[src/rtl/cla_subtractor_pipe.sv]
// Two-stage pipelined carry-lookahead subtractor: d = a - b - bin mod 2^WIDTH, valid/ready flow control.
// Optional signed-overflow output enabled by defining CLA_SUB_OVF_EN.
module cla_subtractor_pipe #(
    parameter int WIDTH = 7,
    parameter int SPLIT = 4
) (
    input  logic             clk,
    input  logic             rst,
    input  logic             in_valid,
    output logic             in_ready,
    input  logic [WIDTH-1:0] a,
    input  logic [WIDTH-1:0] b,
    input  logic             bin,
    output logic             out_valid,
    input  logic             out_ready,
    output logic [WIDTH-1:0] d,
    output logic             bout
`ifdef CLA_SUB_OVF_EN
    ,
    output logic             ovf
`endif
);
    localparam int HI = WIDTH - SPLIT;

    // Stage-1 combinational: propagate/generate of a + ~b, carries of the low slice
    logic [WIDTH-1:0] p;
    logic [WIDTH-1:0] g;
    logic [SPLIT:0]   c_lo;

    generate
        for (genvar gi = 0; gi < WIDTH; gi++) begin : g_pg
            assign p[gi] = a[gi] ^ ~b[gi];
            assign g[gi] = a[gi] & ~b[gi];
        end
    endgenerate

    always_comb begin
        c_lo    = '0;
        c_lo[0] = ~bin;
        for (int i = 0; i < SPLIT; i++) begin
            c_lo[i+1] = g[i] | (p[i] & c_lo[i]);
        end
    end

    // Stage-1 registers
    logic             s1_valid_reg;
    logic [SPLIT-1:0] s1_dlo_reg;
    logic             s1_c_reg;
    logic [HI-1:0]    s1_p_reg;
    logic [HI-1:0]    s1_g_reg;

    // Stage-2 combinational: resolve upper carries from the registered split carry
    logic [HI:0]      c_hi;
    logic [WIDTH-1:0] d_next;
    logic             bout_next;

    always_comb begin
        c_hi    = '0;
        c_hi[0] = s1_c_reg;
        for (int i = 0; i < HI; i++) begin
            c_hi[i+1] = s1_g_reg[i] | (s1_p_reg[i] & c_hi[i]);
        end
        d_next    = {s1_p_reg ^ c_hi[HI-1:0], s1_dlo_reg};
        bout_next = ~c_hi[HI];
    end

    // Stage-2 registers
    logic             s2_valid_reg;
    logic [WIDTH-1:0] d_reg;
    logic             bout_reg;

    logic s2_adv;
    logic s1_adv;

    assign s2_adv    = !s2_valid_reg || out_ready;
    assign s1_adv    = !s1_valid_reg || s2_adv;
    assign in_ready  = s1_adv;
    assign out_valid = s2_valid_reg;
    assign d         = d_reg;
    assign bout      = bout_reg;

    always_ff @(posedge clk) begin
        if (rst) begin
            s1_valid_reg <= 1'b0;
            s1_dlo_reg   <= '0;
            s1_c_reg     <= 1'b0;
            s1_p_reg     <= '0;
            s1_g_reg     <= '0;
            s2_valid_reg <= 1'b0;
            d_reg        <= '0;
            bout_reg     <= 1'b0;
        end else begin
            if (s1_adv) begin
                s1_valid_reg <= in_valid;
            end
            if (s1_adv && in_valid) begin
                s1_dlo_reg <= p[SPLIT-1:0] ^ c_lo[SPLIT-1:0];
                s1_c_reg   <= c_lo[SPLIT];
                s1_p_reg   <= p[WIDTH-1:SPLIT];
                s1_g_reg   <= g[WIDTH-1:SPLIT];
            end
            if (s2_adv) begin
                s2_valid_reg <= s1_valid_reg;
            end
            if (s2_adv && s1_valid_reg) begin
                d_reg    <= d_next;
                bout_reg <= bout_next;
            end
        end
    end

`ifdef CLA_SUB_OVF_EN
    // Signed overflow: carry into the sign bit differs from carry out of it
    logic ovf_reg;

    always_ff @(posedge clk) begin
        if (rst) begin
            ovf_reg <= 1'b0;
        end else if (s2_adv && s1_valid_reg) begin
            ovf_reg <= c_hi[HI] ^ c_hi[HI-1];
        end
    end

    assign ovf = ovf_reg;
`endif

endmodule

[config.mk]
export PLATFORM = ihp-sg13g2
export DESIGN_NAME = cla_subtractor_pipe
export DESIGN_NICKNAME = d
export VERILOG_FILES = /design/src/rtl/cla_subtractor_pipe.sv
export SDC_FILE = /design/constraint.sdc
export NUM_CORES = 1
export LEC_CHECK = 0
export ABC_AREA = 1
export CAP_MARGIN = 10
export CORE_AREA = 18 18 81 84
export CTS_CLUSTER_DIAMETER = 200
export DETAILED_ROUTE_END_ITERATION = 7
export DIE_AREA = 0 0 99 102
export DONT_BUFFER_PORTS = 1
export GPL_TIMING_DRIVEN = 1
export PLACE_DENSITY = 0.68
export REMOVE_ABC_BUFFERS = 1
export SLEW_MARGIN = 15
export SYNTH_ARGS = -nofsm -noshare
export SYNTH_HDL_FRONTEND = slang
export SYNTH_SLANG_ARGS = --single-unit
[constraint.sdc]
create_clock -name clk -period 1.05 [get_ports clk]
set_input_delay 0.1575 -clock clk [delete_from_list [all_inputs] [get_ports clk]]
set_output_delay 0.1575 -clock clk [all_outputs]
set_load 0.005 [all_outputs]
## Yosys cells after proc, flatten, opt, wreduce, memory -nomap -nowiden

Cells that the tools add are included.

| storage, ports and cells | value |
|---|---|
| register bits | 21 |
| bits in latches | 0 |
| memory bits (writable) | 0 |
| bits in read-only memories | 0 |
| input bits | 19 |
| output and inout bits | 10 |
| logic and storage cells | 53 |
| memories | 0 |

| operators by class | value |
|---|---|
| add/sub/neg operators | 0 |
| multiply operators | 0 |
| div/mod/pow operators | 0 |
| magnitude comparators | 0 |
| equal/unequal tests | 0 |
| shifts and indexed selects | 0 |
| mux-type cells | 0 |
| bitwise logic cells | 39 |
| reduce and logical (&&, ||, !) cells | 6 |

Operator list:

| kind | count |
|---|---|
| bitwise AND 1 bit | 14 |
| inverter 1 bit | 9 |
| OR 1 bit | 7 |
| bitwise XOR 1 bit | 7 |
| bitwise XOR 4 bit | 1 |
| bitwise XOR 3 bit | 1 |
| logical AND 1 bit | 2 |
| zero test 1 bit | 2 |
| logical OR 1 bit | 2 |

## Longest topological paths before layout

| logic depth | value |
|---|---|
| depth in word-level cells | 10 |
| depth in mapped cells | 10 |
| mapped depth without buffers | 10 |

## Worst setup path before layout

No wires, ideal clock.

| path | value |
|---|---|
| path kind | input -> register |
| start point | in b[0] |
| end point | reg s1_dlo_reg[3] |
| setup time | 0.123 ns |
| arrival | 0.645 ns |
| required time | 0.927 ns |
| path slack | 0.282 ns |
| stages on the path | 10 |
| path buffers | 0 |
| cells stage by stage | inv_4 nor2_2 o21ai_1 nand2_1 nand2_2 nand2_2 nand2_2 nand2_2 nand2_2 a21oi_2 |

| between the ends | value |
|---|---|
| longest elaborated chain between the ends | 9 |

RTL lines:

| item | RTL line | source |
|---|---|---|
| start: declaration | 12 | `input logic [WIDTH-1:0] b,` |
| inverter 1 bit * | 32, 33 |  |
| bitwise XOR 1 bit | 32 | `assign p[gi] = a[gi] ^ ~b[gi];` |
| bitwise AND 1 bit | 41 | `c_lo[i+1] = g[i] \| (p[i] & c_lo[i]);` |
| OR 1 bit * | 41 |  |
| bitwise AND 1 bit * | 41 |  |
| OR 1 bit * | 41 |  |
| bitwise AND 1 bit * | 41 |  |
| OR 1 bit * | 41 |  |
| bitwise XOR 4 bit * | 97 | `s1_dlo_reg <= p[SPLIT-1:0] ^ c_lo[SPLIT-1:0];` |
| end signal: assignment | 97 |  |
| end: declaration | 47 | `logic [SPLIT-1:0] s1_dlo_reg;` |

Every way passes the cells marked *; elsewhere a longest branch is shown, timed or not.
A chain may end at the register's enable or synchronous reset.

## Worst setup path after layout

| path | value |
|---|---|
| start point | reg s2_valid_reg, in the netlist out_valid |
| end point | reg s1_p_reg[2] |

| between the ends | value |
|---|---|
| longest elaborated chain between the ends | 4 |

RTL lines:

| item | RTL line | source |
|---|---|---|
| start: declaration | 68 | `logic s2_valid_reg;` |
| start signal: assignment | 103 | `s2_valid_reg <= s1_valid_reg;` |
| zero test 1 bit | 75 | `assign s2_adv = !s2_valid_reg \|\| out_ready;` |
| logical OR 1 bit | 75 |  |
| logical OR 1 bit | 76 | `assign s1_adv = !s1_valid_reg \|\| s2_adv;` |
| logical AND 1 bit | 96 | `if (s1_adv && in_valid) begin` |
| end signal: assignment | 99 | `s1_p_reg <= p[WIDTH-1:SPLIT];` |
| end: declaration | 49 | `logic [HI-1:0] s1_p_reg;` |

No other way between the ends.

==> results.json <==
{
  "synth.avg_cell_area_um2": 16.8,
  "first_iter_violations": 25,
  "dpl.hpwl_um": 2330,
  "whs_ns": 0.0737,
  "synth.area.top_cells": "dfrbpq_1 53%, a21oi_1 9.8%, o21ai_1 9.3%",
  "rrSetupSlack_ns": 0.10,
  "fin_crit_ns": 0.947,
  "holdCritStartpoint": "a[4]",
  "setup_tns_ns": 0,
  "cp-end-kind": "flip-flop",
  "ys_warn_count": 1,
  "fmax_mhz": 1060,
  "routedWlPerCell_um": 19.4,
  "antenna_found_initial": 0,
  "die_w_um": 99,
  "p_total_mw": 1.59,
  "final_cell_mix": "21 x a21oi_1, 21 x dfrbpq_1, 21 x tiehi",
  "ctsHoldBuffers": 0,
  "path_clk_slew_ns": 0.06,
  "antenna_cells": 0,
  "hold_end": "s1_g_reg[0]",
  "cts-root-buf": "buf_2",
  "ir_worst_vdd_uv": 8910,
  "n_fill_cell": 244,
  "cts_sinks": 21,
  "grt_pass1_wl_um": 4800,
  "overflow": 0,
  "p_per_area_mw_per_mm2": 728,
  "maxSlewHeadroom": 0.945,
  "ff_latch_area_mm2": 0.00103,
  "synthDominantCellAreaShare": 0.528,
  "cts_buffers": 5,
  "drcViolationCount": 0,
  "grt_max_degree": 9,
  "setup_viol": 0,
  "drive_gt1_frac": 0.122,
  "fin_crit_sh": 0.902,
  "worst_path_max_delay_cell": "dfrbpq_1",
  "dr.pass1.iters": 2,
  "crit_type": "flip-flop to flip-flop",
  "crit_path_max_incr_delay_ns": 0.22,
  "die_area_mm2": 0.0101,
  "leakage_nw": 118,
  "crit_chain": "nand2b_2, nor2_1, nor2_2, buf_1, o21ai_1, a21oi_1",
  "synth_cell_types": 21,
  "start_util": 0.486,
  "multi_input_area_um2": 784,
  "gp_congestion": 0.476,
  "rsz0062_at_grt": "no",
  "critPathMaxFanout": 7,
  "cts_resized": 0,
  "drv_fanout": 0,
  "vias_per_cell": 5.01,
  "cts_buffer_depth": 2,
  "synth-seq-cells": 21,
  "die_y_um": 102,
  "num-nets-final": 166,
  "htreeDepth": 2,
  "hp-class": "input port to flip-flop",
  "cp.required_ns": 1.13,
  "yosysSeqAreaShare": 0.528,
  "largest_reg_flops": 7,
  "rr_endpoint": "s1_p_reg[2]",
  "status": "complete, no violations",
  "worstReg2RegStart": "out_valid",
  "syn_area_mm2": 0.00195,
  "synth_cells": 116,
  "grt_usage": 0.0450,
  "core_area_mm2": 0.00401,
  "grt_pass1_vias": 813,
  "synthToLayoutAreaGrowth_pct": 11.8,
  "maxCapViolations": 0,
  "slew_viol_final": 0,
  "worstRegToRegCells": 6,
  "io-pin-count": 29,
  "cpLargestDelayFamily": "simple AND/OR/NAND/NOR gates",
  "port_buffers": 0,
  "hold_violations": 0,
  "via_count": 742,
  "finClkSkew_ns": 0.00385,
  "post-cts-setup-buffers": 0,
  "cp-start-kind": "flip-flop",
  "cts_tree": "built",
  "wirelength_um": 2870,
  "worstHoldPathCells": 2,
  "arrival_ns": 1.03,
  "tightest_slew_ns": 0.139,
  "critPathBufInv": 1,
  "tapCellCount": 0,
  "clock_latency_ns": 0.20,
  "synth_area_leader_cell": "dfrbpq_1",
  "ant_nets": 0,
  "rows": 17
}
## final cells by class
class,instances,share of cell area
flip-flops and latches,21,0.472
repair buffers,7,0.0283
clock inverters,3,0.00750
inverters,15,0.0408
multi-input cells,76,0.360
tie cells,21,0.0700
clock buffers,5,0.0208
## cell usage after synthesis, drive strengths merged
cell    instances
nor2b           1
buf             3
a21o            3
a21oi          22
nand3           1
xor2            3
nand2           8
inv            15
o21ai          20
nor2            4
dfrbpq         21
xnor2           9
nand2b          5
tiehi           1
## through the flow
stage               worst slack (ns)  utilization  std cells  instance area, µm²
CTS                            0.106        0.539        147                2160
floorplan                      0.172            -        133                2050
global placement               0.182        0.524        139                2100
finish                         0.103        0.543        148                2180
global route                 0.00263        0.543        148                2180
detailed placement             0.121        0.524        139                2100
## where the power goes
group	switching, mW	internal [mW]	total, mW
Combinational	0.0820	0.0619	0.144
Clock	0.170	0.104	0.274
Sequential	0.0244	1.14	1.17
Total	0.277	1.31	1.59
## logic make-up after synthesis
kind of cell / synth area share
other cells: 0.00373
compound gates: 0.218
buf+inv: 0.0652
simple gates: 0.0951
xor+xnor: 0.0895
flops: 0.528
## per-layer routing
layer | global-route usage | vias to the layer above | routed length, µm
Metal1 | - | 440 | -
Metal2 | 0.116 | 302 | 1650
Metal3 | 0.0687 | 0 | 1220
Metal4 | 0 | 0 | 0
Metal5 | 0 | - | 0
## worst max path at each step
stage / to / cells after the start / start
after global placement: s1_g_reg[2] / 6 / out_ready
after floorplan: s1_c_reg / 6 / out_ready
after global routing: s1_p_reg[1] / 6 / out_valid
after CTS: s1_p_reg[2] / 6 / out_valid
final: s1_p_reg[2] / 6 / out_valid
after detailed placement: s1_p_reg[2] / 6 / out_valid
No activity file was read; power rests on OpenSTA's default activity.
